**config.mk**
```make
export PLATFORM = ihp-sg13g2
export DESIGN_NAME = axi_rr_arbiter_n
export DESIGN_NICKNAME = d
export VERILOG_FILES = /design/src/rtl/axi_arb_pkg.sv /design/src/rtl/rr_select.sv /design/src/rtl/axi_rr_arbiter_n.sv
export SDC_FILE = /design/constraint.sdc
export NUM_CORES = 1
export LEC_CHECK = 0
export BUFFER_PORTS_ARGS = -buffer_cell sg13g2_buf_2
export CAP_MARGIN = 25
export CORE_AREA = 20 20 83 86
export DETAILED_ROUTE_END_ITERATION = 8
export DIE_AREA = 0 0 103 106
export PLACE_DENSITY_LB_ADDON = 0.2
export SYNTH_ARGS = -nofsm -noshare
export SYNTH_HDL_FRONTEND = slang
export SYNTH_HIERARCHICAL = 1
export SYNTH_SLANG_ARGS = --single-unit
```
**constraint.sdc**
```tcl
create_clock -name ACLK -period 1.07 [get_ports ACLK]
set_input_delay 0.0535 -clock ACLK [delete_from_list [all_inputs] [get_ports ACLK]]
set_output_delay 0.0535 -clock ACLK [all_outputs]
set_load 0.01 [all_outputs]
```
**src/rtl/axi_arb_pkg.sv**
```systemverilog
// Shared arbitration types and the round-robin pick function.
// Used by the AXI channel arbiters; rr_pick works on up to MAX_REQ requesters.
package axi_arb_pkg;

   localparam int unsigned MAX_REQ = 16;
   localparam int unsigned PTR_W   = 4;

   typedef enum logic {
      IDLE = 1'b0,
      BUSY = 1'b1
   } arb_state_e;

   // One-hot winner: first asserted valid found from ptr upward, modulo n.
   // Bits at and above n are ignored, and ptr is expected to be below n.
   function automatic logic [MAX_REQ-1:0] rr_pick(input logic [MAX_REQ-1:0] valid,
                                                  input logic [PTR_W-1:0]   ptr,
                                                  input int unsigned        n);
      logic [MAX_REQ-1:0] pick;
      logic               found;
      logic [PTR_W-1:0]   src;
      pick  = '0;
      found = 1'b0;
      for (int unsigned i = 0; i < MAX_REQ; i++) begin
         // Rotate by ptr, priority-encode, and map the hit back to its index.
         src = PTR_W'((32'(ptr) + i) % n);
         if ((i < n) && !found && valid[src]) begin
            found     = 1'b1;
            pick[src] = 1'b1;
         end
      end
      return pick;
   endfunction

endpackage

```
**src/rtl/rr_select.sv**
```systemverilog
// Combinational rotating-priority selector.
// Ports: valid_i  - request vector
//        ptr_i    - index with the highest priority
//        win_c_o  - one-hot winner (all zero when no request)
module rr_select
   import axi_arb_pkg::*;
#(
   parameter int unsigned NUM_REQ = 3,
   parameter int unsigned IDX_W   = $clog2(NUM_REQ)
) (
   input  logic [NUM_REQ-1:0] valid_i,
   input  logic [IDX_W-1:0]   ptr_i,
   output logic [NUM_REQ-1:0] win_c_o
);

   logic [MAX_REQ-1:0] valid_ext;

   always_comb begin
      valid_ext                = '0;
      valid_ext[NUM_REQ-1:0]   = valid_i;
      win_c_o = NUM_REQ'(rr_pick(valid_ext, PTR_W'(ptr_i), NUM_REQ));
   end

endmodule

```
**src/rtl/axi_rr_arbiter_n.sv**
```systemverilog
// N-requester AXI channel arbiter with grant hold until handshake (or last beat).
// Ports: ACLK, ARESET (sync, active-high)
//        req_valid/req_last - per-requester VALID and LAST
//        out_ready          - downstream READY
//        grant_onehot/grant_idx/grant_active - registered grant state
//        req_ready          - combinational READY back to the owner only
module axi_rr_arbiter_n
   import axi_arb_pkg::*;
#(
   parameter  int unsigned NUM_REQ      = 3,
   parameter  int unsigned ROUND_ROBIN  = 1,
   parameter  int unsigned HOLD_TO_LAST = 0,
   localparam int unsigned IDX_W        = $clog2(NUM_REQ)
) (
   input  logic               ACLK,
   input  logic               ARESET,
   input  logic [NUM_REQ-1:0] req_valid,
   input  logic [NUM_REQ-1:0] req_last,
   input  logic               out_ready,
   output logic [NUM_REQ-1:0] grant_onehot,
   output logic [IDX_W-1:0]   grant_idx,
   output logic               grant_active,
   output logic [NUM_REQ-1:0] req_ready
);

   arb_state_e         state_q, state_d;
   logic [NUM_REQ-1:0] grant_q, grant_d;
   logic [IDX_W-1:0]   idx_q, idx_d;
   logic [IDX_W-1:0]   ptr_q, ptr_d;
   logic [IDX_W-1:0]   sel_ptr;
   logic [NUM_REQ-1:0] win;
   logic [IDX_W-1:0]   win_idx;
   logic [IDX_W-1:0]   next_ptr;
   logic               owner_hs;
   logic               owner_last;
   logic               release_ev;

   // Fixed priority is round-robin with the pointer pinned to 0.
   assign sel_ptr = (ROUND_ROBIN != 0) ? ptr_q : '0;

   rr_select #(
      .NUM_REQ (NUM_REQ),
      .IDX_W   (IDX_W)
   ) u_rr_select (
      .valid_i (req_valid),
      .ptr_i   (sel_ptr),
      .win_c_o (win)
   );

   // One-hot to binary for the winner.
   always_comb begin
      win_idx = '0;
      for (int unsigned i = 0; i < NUM_REQ; i++) begin
         if (win[i]) win_idx = IDX_W'(i);
      end
   end

   // Release detection for the current owner and the post-release pointer.
   always_comb begin
      owner_hs   = out_ready & (|(req_valid & grant_q));
      owner_last = |(req_last & grant_q);
      release_ev = owner_hs & ((HOLD_TO_LAST == 0) | owner_last);
      next_ptr   = (32'(idx_q) == NUM_REQ - 1) ? '0 : IDX_W'(idx_q + 1'b1);
   end

   // Next-state logic.
   always_comb begin
      state_d = state_q;
      grant_d = grant_q;
      idx_d   = idx_q;
      ptr_d   = ptr_q;
      case (state_q)
         IDLE: begin
            if (|req_valid) begin
               state_d = BUSY;
               grant_d = win;
               idx_d   = win_idx;
            end
         end
         BUSY: begin
            if (release_ev) begin
               state_d = IDLE;
               grant_d = '0;
               idx_d   = '0;
               ptr_d   = (ROUND_ROBIN != 0) ? next_ptr : '0;
            end
         end
         default: begin
            state_d = IDLE;
            grant_d = '0;
            idx_d   = '0;
         end
      endcase
   end

   // State and grant registers.
   always_ff @(posedge ACLK) begin
      if (ARESET) begin
         state_q <= IDLE;
         grant_q <= '0;
         idx_q   <= '0;
         ptr_q   <= '0;
      end else begin
         state_q <= state_d;
         grant_q <= grant_d;
         idx_q   <= idx_d;
         ptr_q   <= ptr_d;
      end
   end

   assign grant_onehot = grant_q;
   assign grant_idx    = idx_q;
   assign grant_active = (state_q == BUSY);
   assign req_ready    = grant_q & {NUM_REQ{out_ready}};

endmodule

```
# --- Yosys cells after proc, flatten, opt, wreduce, memory -nomap -nowiden ---
# Index checks and enable logic that the tools add are counted.
totals:
  register_bits: 8
  output_inout_bits: 9
  in_bits: 9
classes:
  n_bitwise: 6
  magnitude_cmp: 6
  n_mux: 29
  div_mod_pow: 3
  eq_ne: 3
  reduce_logical: 11
  n_addsub: 3
ops:
  columns: ["cell", "count"]
  rows:
  - ["32-bit by 2-bit remainder unit with 32-bit output, second input constant", 2]
  - ["2-bit by 2-bit remainder unit with 32-bit output, second input constant", 1]
  - ["4-bit by 5-bit less-than comparator with 1-bit output, second input constant", 3]
  - ["3-bit two-way mux", 5]
  - ["1-bit binary-select mux with 4-bit select", 3]
  - ["1-bit demux with 4-bit select", 3]
  - ["4-bit by 1-bit >= comparator with 1-bit output, second input constant", 3]
  - ["1-bit two-way mux", 11]
  - ["2-bit two-way mux", 4]
  - ["3-bit bitwise AND", 2]
  - ["3-bit OR", 2]
  - ["3-bit case mux with 2 select lines", 1]
  - ["3-bit OR reduction", 2]
  - ["1-bit logical AND", 5]
  - ["2-bit case mux with 2 select lines", 1]
  - ["2-bit AND reduction", 2]
  - ["2-bit by 1-bit adder with 3-bit output, second input constant", 1]
  - ["2-bit by 2-bit adder with 3-bit output, second input constant", 1]
  - ["2-bit by 1-bit adder with 2-bit output, second input constant", 1]
  - ["2-bit == test, second input constant", 1]
  - ["1-bit zero test", 2]
  - ["2-bit by 1-bit inequality test with 1-bit output, second input constant", 1]
  - ["2-bit inequality test, second input constant", 1]
  - ["1-bit case mux with 2 select lines", 1]
  - ["2 further kinds", 2]

# --- Longest topological paths before layout ---
# Gate-level depths: netlist of run 1.
depth:
  depth_word: 14
  ltp_mapped: 5
  depth_no_buf: 5

# --- By module ---
# Netlist of run 1, hierarchy kept.
modules_own_cells:
  columns: ["mod", "cells_each", "area_each_um2", "instances", "seq_area_each_um2"]
  rows:
  - ["axi_rr_arbiter_n", 42, 667.7, 1, 342.9]
  - ["rr_select", 13, 110.7, 1, 0.0]

# --- Worst setup path before layout of run 1 ---
# Ideal clock, no wire load.
synth_timing:
  path_type: "register to register"
  start: "register ptr_q[1]"
  end: "register idx_q[0], in the netlist grant_idx[0]"
  setup_slack_ps: 290
  setup_time_ps: 127
  t_arrival_ps: 652
  stages_incl_launch_ff: 6
  synth_period_minus_slack_ps: 780
  cell_sequence: "dfrbpq_1 and2_1 or2_1 a221oi_1 nand3b_1 o21ai_1"
synth_between:
  elab_chain_cells: 14
  word_cells_on_any_way: 41
  classes_between: "add/sub: 2; div: 3; order compare: 6; mux: 21; bitwise: 2; reduce/logical: 7"
synth_lines:
  columns: ["item", "line", "text"]
  rows:
  - ["start: declaration", "axi_rr_arbiter_n.sv:29", "logic [IDX_W-1:0] ptr_q, ptr_d;"]
  - ["start signal: assignment", "axi_rr_arbiter_n.sv:107", "ptr_q <= ptr_d;"]
  - ["2-bit by 1-bit adder with 3-bit output or 2-bit by 2-bit remainder unit with 32-bit output (tied branches)", "axi_arb_pkg.sv:25", "src = PTR_W'((32'(ptr) + i) % n);"]
  - ["32-bit by 2-bit remainder unit with 32-bit output, or another cell as far along", "axi_arb_pkg.sv:25", null]
  - ["4-bit by 5-bit less-than comparator with 1-bit output (not written as such), or another cell as far along", "axi_arb_pkg.sv:28", "pick[src] = 1'b1;"]
  - ["1-bit logical AND (not written as such), or another cell as far along", "axi_arb_pkg.sv:28", null]
  - ["1-bit two-way mux (not written as such), or another cell as far along", "axi_arb_pkg.sv:28", null]
  - ["1-bit demux with 4-bit select, or another cell as far along", "axi_arb_pkg.sv:28", null]
  - ["3-bit OR (no source line) or 1-bit two-way mux (tied branches)", null, null]
  - ["3-bit two-way mux or 1-bit zero test (tied branches)", "axi_arb_pkg.sv:26", "if ((i < n) && !found && valid[src]) begin"]
  - ["3-bit OR (no source line) or 1-bit logical AND (tied branches)", null, null]
  - ["3-bit two-way mux (*)", "axi_arb_pkg.sv:26", null]
  - ["via win[1]", "axi_rr_arbiter_n.sv:31", "logic [NUM_REQ-1:0] win;"]
  - ["1-bit two-way mux (*)", "axi_rr_arbiter_n.sv:54", "if (win[i]) win_idx = IDX_W'(i);"]
  - ["2-bit two-way mux (*)", "axi_rr_arbiter_n.sv:54", null]
  - ["2-bit two-way mux (*)", "axi_rr_arbiter_n.sv:74", "if (|req_valid) begin"]
  - ["2-bit case mux with 2 select lines (*)", "axi_rr_arbiter_n.sv:72", "case (state_q)"]
  - ["end signal: assignment", "axi_rr_arbiter_n.sv:106", "idx_q <= idx_d;"]
  - ["end: declaration", "axi_rr_arbiter_n.sv:28", "logic [IDX_W-1:0] idx_q, idx_d;"]
# The timed path passes the listed nets; every way through them passes the cells marked *. The select of a mux whose other input is x is not followed.
# A chain may end at the register's enable or synchronous reset.

# --- Worst setup path after layout of run 1 ---
# Same ends and word-level chain as after synthesis.

==> results of run 1 <==
[cell families (layout without fill, tap and decap cells)]
| family | count (synthesis) | after routing | share of synthesized area |
|---|---|---|---|
| and+or+nand+nor | 27 | 27 | 0.3077 |
| AOI/OAI and AO/OA | 14 | 14 | 0.1981 |
| other | 1 | 7 | 0.009324 |
| DFF | 7 | 7 | 0.4406 |
| buffers and inverters | 6 | 24 | 0.04429 |
[flip-flops by register name, indices dropped and copies added (netlist names)]
| name | cells |
|---|---|
| ptr_q | 2 |
| grant_active | 1 |
| grant_idx | 1 |
| grant_onehot | 3 |
[Yosys cell counts]
| cell type | count |
|---|---|
| nand2_1 | 8 |
| dfrbpq_1 | 7 |
| nand2b_1 | 6 |
| inv_1 | 5 |
| o21ai_1 | 5 |
| and2_1 | 4 |
| a21oi_1 | 3 |
| nor3_1 | 3 |
| a21oi_2 | 2 |
| a221oi_1 | 2 |
| nand3b_1 | 2 |
| a21o_1 | 1 |
| a22oi_1 | 1 |
| buf_1 | 1 |
| nor2_1 | 1 |
| nor2b_1 | 1 |
| nor2b_2 | 1 |
| or2_1 | 1 |
| tiehi | 1 |
[report_power, final]
group          switching [W]  internal (W)
clock              0.0000605     0.0000581
combinational      0.0000337     0.0000277
sequential        0.00000681      0.000365
total               0.000101      0.000451
[worst min-delay path by stage]
stage,to,slack (ns),cells after the start
after floorplan,ptr_q[0]$_SDFFE_PP0P_,0.11,1
after global placement,ptr_q[0]$_SDFFE_PP0P_,0.23,2
after detailed placement,ptr_q[0]$_SDFFE_PP0P_,0.23,2
after CTS,ptr_q[0]$_SDFFE_PP0P_,0.06,2
after global routing,ptr_q[0]$_SDFFE_PP0P_,0.07,2
final,ptr_q[1]$_SDFFE_PP0P_,0.07,2
[layout make-up]
cell class	count	area, sq um	area share
sequential	7	342.9	0.3494
multi-input combinational	41	393.7	0.4011
timing repair buffer	15	134.3	0.1368
tie	7	50.80	0.05176
inverter	5	27.22	0.02773
clock inverter	1	5.443	0.005545
clock buffer	3	27.22	0.02773
[metal layers]
| layer | wire length, um | GRT usage | vias up |
|---|---|---|---|
| Metal5 | 0 | 0 | - |
| Metal4 | 34 | 0 | 0 |
| Metal3 | 587 | 0.02798 | 9 |
| Metal2 | 948 | 0.06667 | 176 |
| Metal1 | - | - | 231 |
[stage by stage]
stage / util / total power (W) / cells
final: 0.2601 / 0.0005522 / 79
after global routing: 0.2601 / 0.0005789 / 79
after CTS: 0.2601 / 0.0005580 / 79
after detailed placement: 0.2514 / 0.0004388 / 75
after global placement: 0.2514 / 0.0004398 / 75
after floorplan: - / 0.0004102 / 61
[worst max-delay path, stage by stage (launching register included)]
cell	delay (ns)
dfrbpq_1	0.21
and2_1	0.09
or2_1	0.10
a221oi_1	0.18
nand3b_1	0.13
o21ai_1	0.06
[layout by cell type, fill, tap and decap left out]
cell       n
a21o_1     1
a21oi_1    3
a21oi_2    2
a221oi_1   2
a22oi_1    1
and2_1     4
buf_1      1
buf_2     17
dfrbpq_1   7
inv_1      6
nand2_1    8
nand2b_1   6
nand3b_1   2
nor2_1     1
nor2b_1    1
nor2b_2    1
nor3_1     3
o21ai_1    5
or2_1      1
tiehi      7
==> impl_metrics.json, run 1 <==
{
  "status": "complete, no violations",
  "synth.avg_cell_area_sq_um": 14.15,
  "cp-startpoint": "ptr_q[1]$_SDFFE_PP0P_",
  "hold_path.class": "in2reg",
  "clk_pin_slew_ns": 0.05,
  "clk_latency_ns": 0.15,
  "drtAntennaViolNets": 0,
  "fin_nets": 89,
  "coreArea_sq_mm": 0.003774,
  "ys_warn_count": 4,
  "start_util": 0.2063,
  "r2r_end": "grant_idx[0]$_SDFFE_PP0P_",
  "r2r_start": "ptr_q[1]$_SDFFE_PP0P_",
  "crit_arrival_ns": 0.92,
  "netlist.area_leader.share": 0.4406,
  "min-delay-start": "ARESET",
  "cts_buffer_depth": 2,
  "post-route-min-period_ns": 0.8999,
  "finalCritPeriodShare": 0.8410,
  "drtIter0Drc": 21,
  "rsz0062_at_grt": "no",
  "grt_start_max_net_pins": 9,
  "crit_path_end": "grant_idx[0]$_SDFFE_PP0P_",
  "synth.cell_area_sq_um": 778.4,
  "tns_ns": 0,
  "critPathCaptureType": "register",
  "slew_headroom": 0.9122,
  "layout_setup_ws_ns": 0.1701,
  "p_per_area_mw_per_mm2": 562.5,
  "nWellTaps": 0,
  "timing.hold.ws_ns": 0.07084,
  "numCtsBuffers": 3,
  "ys_seq_area_frac": 0.4406,
  "crit_required_ns": 1.09,
  "drt_pass1_iterations": 4,
  "worst_r2r_path_depth": 5,
  "grt-ovfl-total": 0,
  "port_buffers": 14,
  "grt_usage": 0.02216,
  "cts_hold_buf": 0,
  "cts-root-buf": "buf_2",
  "placed_cell_area_sq_um": 948.9,
  "worstSetupPathType": "reg2reg",
  "setup_viol": 0,
  "vias": 416,
  "synth_area_leaders": "dfrbpq_1 44%, nand2_1 7.5%, nand2b_1 7.0%",
  "wl_per_cell_um": 19.87,
  "netlist_instances": 55,
  "start_kind": "register",
  "fin_area_sq_um": 981.6,
  "gp_congestion": 0.4601,
  "reg2reg_setup_slack_ns": 0.17,
  "post_cts_resized": 0,
  "ir_drop_mv": 2.159,
  "antenna_found_initial": 0,
  "grt_pass1_vias": 438,
  "drv_fanout": 0,
  "grt_pass1_wl_um": 2534,
  "core.rowCount": 16,
  "n_antenna_cell": 0,
  "final_hold_viol_count": 0,
  "die_y_um": 106,
  "nFillCells": 276,
  "ios": 18,
  "post-cts-setup-buffers": 0,
  "maxCapViolations": 0,
  "dieArea_sq_mm": 0.01092,
  "drt-total-wl_um": 1570,
  "area_growth_pct": 26.11,
  "synth_cell_types": 19,
  "clock_skew_ns": 0.001710,
  "drc": 0,
  "slew_viol_final": 0,
  "clkSinkCount": 7,
  "place_ws_ns": 0.1735,
  "synth_top_cell_by_area": "dfrbpq_1",
  "tightest_slew_ns": 0.2203,
  "cp_max_fo": 5,
  "cts_tree": "built",
  "place_hpwl_um": 1332,
  "vias_per_cell": 5.266,
  "htree_levels": 1,
  "die_w_um": 103,
  "clock.fmax_ghz": 1.111,
  "power.leakage_nw": 175.2,
  "ys_ff_latch": 7,
  "drive_gt1_frac": 0.2532
}
No activity file was read; power rests on OpenSTA's default activity.
==> inputs of run 2 (changes only) <==
--- a/config.mk
+++ b/config.mk
@@ -5,6 +5,7 @@
 export SDC_FILE = /design/constraint.sdc
 export NUM_CORES = 1
 export LEC_CHECK = 0
+export ABC_AREA = 1
 export BUFFER_PORTS_ARGS = -buffer_cell sg13g2_buf_2
 export CAP_MARGIN = 25
 export CORE_AREA = 20 20 83 86
==> constraint.sdc (replaced) <==
create_clock -name ACLK -period 0.8 [get_ports ACLK]
set_input_delay 0.04 -clock ACLK [delete_from_list [all_inputs] [get_ports ACLK]]
set_output_delay 0.04 -clock ACLK [all_outputs]
set_load 0.01 [all_outputs]
==> run 2 against run 1 <==
The run now ends with negative setup slack unresolved. Final cell count is 96% higher. Power grew 66%. Sequential share of layout area decreased by 13 points. Global-route usage up 1.3 points.
==> impl_metrics.json, run 2 <==
{
  "slew_headroom": 0.9392,
  "drv_fanout": 0,
  "ys_seq_area_frac": 0.2917,
  "synth.avg_cell_area_sq_um": 11.20,
  "clkPwrFrac": 0.177,
  "synth_area_leaders": "dfrbpq_1 29%, nand2_1 15%, nand3_1 11%",
  "drc": 0,
  "place_hpwl_um": 2078,
  "rsz0062_at_grt": "yes",
  "netlist_instances": 105,
  "netlist.area_leader.share": 0.2917,
  "pwr-share-comb": 0.259,
  "grt_pass1_vias": 745,
  "ir_drop_mv": 7.910,
  "violations": "negative setup slack",
  "power.leakage_nw": 135.5,
  "core.rowCount": 16,
  "drtAntennaViolNets": 0,
  "synth_top_cell_by_area": "dfrbpq_1",
  "clock_skew_ns": 0.01029,
  "yosysMostFrequentCell": "nand2_1",
  "cts_hold_buf": 0,
  "cts_tree": "built",
  "post-route-min-period_ns": 1.088,
  "ys.flop_type": "dfrbpq_1",
  "layout_setup_ws_ns": -0.2884,
  "crit_family": "simple AND/OR/NAND/NOR gates",
  "slowest_stage": "dfrbpq_2",
  "layout_common_cells": "24 x buf_1, 22 x nand2_1, 20 x buf_2",
  "place_ws_ns": -0.3306,
  "p_per_area_mw_per_mm2": 569.9,
  "largest_register_ffs": 3,
  "finish.utilization": 0.4274,
  "placed_cell_area_sq_mm": 0.001497,
  "crit_arrival_ns": 1.13,
  "p_switching_w": 0.0002249,
  "crit_buf_inv": 2,
  "intPower_w": 0.0006943,
  "grt-ovfl-total": 0,
  "vias": 720,
  "synth.cell_area_sq_mm": 0.001176,
  "die_w_um": 103,
  "antenna_found_initial": 0,
  "tns_ns": -1.089,
  "maxCapViolations": 0,
  "numCtsBuffers": 3,
  "drt-total-wl_um": 2558,
  "start_kind": "register",
  "clkSinkCount": 7,
  "worstSetupPathType": "reg2reg",
  "seq_power_share": 0.564,
  "layout_commonest_cell": "buf_1",
  "hold_path.class": "in2reg",
  "wl_metal3_um": 1164,
  "cp_max_fo": 5,
  "p_sw_frac": 0.2446,
  "nWellTaps": 0,
  "synth_common_cells": "25 x nand2_1, 14 x inv_1, 14 x nand3_1",
  "drive_gt1_frac": 0.3097,
  "grt_start_max_net_pins": 9,
  "dieArea_sq_mm": 0.01092,
  "gp_congestion": 0.4913,
  "finalCritPeriodShare": 1.361,
  "ys_ff_latch": 7,
  "slew_viol_final": 0,
  "cts_buffer_depth": 2,
  "coreArea_sq_mm": 0.003774,
  "grt_pass1_wl_um": 4262,
  "clk_latency_ns": 0.15,
  "status": "finished, violations left",
  "clk_pin_slew_ns": 0.05,
  "synth_cell_types": 21,
  "htree_levels": 1,
  "crit_required_ns": 0.84,
  "cp_cell_sequence": "xnor2_1, buf_1, buf_1, nor2b_1, nor2b_1, nand2_1, nand2_2, nor2_2, a21oi_2, nor2_1",
  "ios": 18,
  "metal4_length_um": 39,
  "final_hold_viol_count": 0,
  "wl_per_cell_um": 16.50,
  "fin_nets": 165,
  "start_util": 0.3115,
  "tightest_slew_ns": 0.1524,
  "ys_warn_count": 4,
  "slowest_delay_ns": 0.24,
  "port_buffers": 14,
  "drt-metal2-wl_um": 1354,
  "die_y_um": 106,
  "fin_area_sq_mm": 0.001613,
  "cts-root-buf": "buf_2",
  "drt_pass1_iterations": 4,
  "setup_viol": 4,
  "drtIter0Drc": 42,
  "grt_usage": 0.03545,
  "p_total_w": 0.0009193,
  "n_antenna_cell": 0,
  "critPathCaptureType": "register",
  "area_growth_pct": 37.19,
  "clock.fmax_ghz": 0.9188,
  "vias_per_cell": 4.645
}
run 2: path summary, 6_finish.rpt:
check,cells past startpoint,slack (ns),end,start
max,10,-0.29,grant_idx[0]$_SDFFE_PP0P_,ptr_q[0]$_SDFFE_PP0P_
min,4,0.1,grant_idx[0]$_SDFFE_PP0P_,ARESET
max reg2reg,10,-0.29,grant_idx[0]$_SDFFE_PP0P_,ptr_q[0]$_SDFFE_PP0P_
min reg2reg,2,0.32,ptr_q[1]$_SDFFE_PP0P_,grant_idx[0]$_SDFFE_PP0P_
run 2: metrics by stage:
step	hold slack, ns	instances
2_1_floorplan	0.1474	111
3_3_place_gp	0.2493	145
3_5_place_dp	0.2693	145
4_1_cts	0.09612	154
5_1_grt	0.09561	155
6_report	0.09596	155
run 2: cell type report:
| type | count | area (sq um) |
|---|---|---|
| clock inverters | 1 | 5.443 |
| repair buffers | 42 | 352.0 |
| flip-flops and latches | 7 | 350.2 |
| multi-input cells | 80 | 738.5 |
| clock buffers | 3 | 27.22 |
| fillers | 273 | 2161 |
| tie cells | 7 | 50.80 |
| inverters | 15 | 88.91 |
run 2: worst register-to-register path, delay by kind of cell, from the launching register on:
family | cells | stage delay (ns)
xor+xnor | 1 | 0.16
simple gates | 6 | 0.35
compound gates | 1 | 0.04
flops | 1 | 0.24
buf+inv | 2 | 0.18
run 2: layer usage:
layer   up-vias  GRT usage  part of all wire
Metal1      417          -                 -
Metal2      296    0.09149              0.53
Metal3        7    0.05563              0.46
Metal4        0          0             0.015
Metal5        -          0                 0
run 2: power groups by stage:
stage          logic (W)  registers [W]  clock network (W)
2_1_floorplan   0.000128       0.000529                  0
3_3_place_gp    0.000224       0.000524                  0
3_5_place_dp    0.000226       0.000524                  0
4_1_cts         0.000236       0.000517           0.000170
5_1_grt         0.000266       0.000521           0.000181
6_report        0.000238       0.000519           0.000163
run 2: cell families (layout without fill, tap and decap cells):
group                  Yosys count  in the layout  share of synthesized area
AO/OA/AOI/OAI                    1              1                   0.007716
other                            1              7                   0.006173
XOR/XNOR                         2              2                    0.02469
AND/OR/NAND/NOR                 77             77                     0.5725
flip-flops                       7              7                     0.2917
buffers and inverters           17             61                    0.09722
run 2: what timing repair did:
| item | in CTS | in global routing |
|---|---|---|
| setup buffers | 5 | 1 |
| endpoints found under the setup margin | 4 | 6 |
| gates resized for setup | 9 | 4 |
| pin swaps | 10 | 3 |
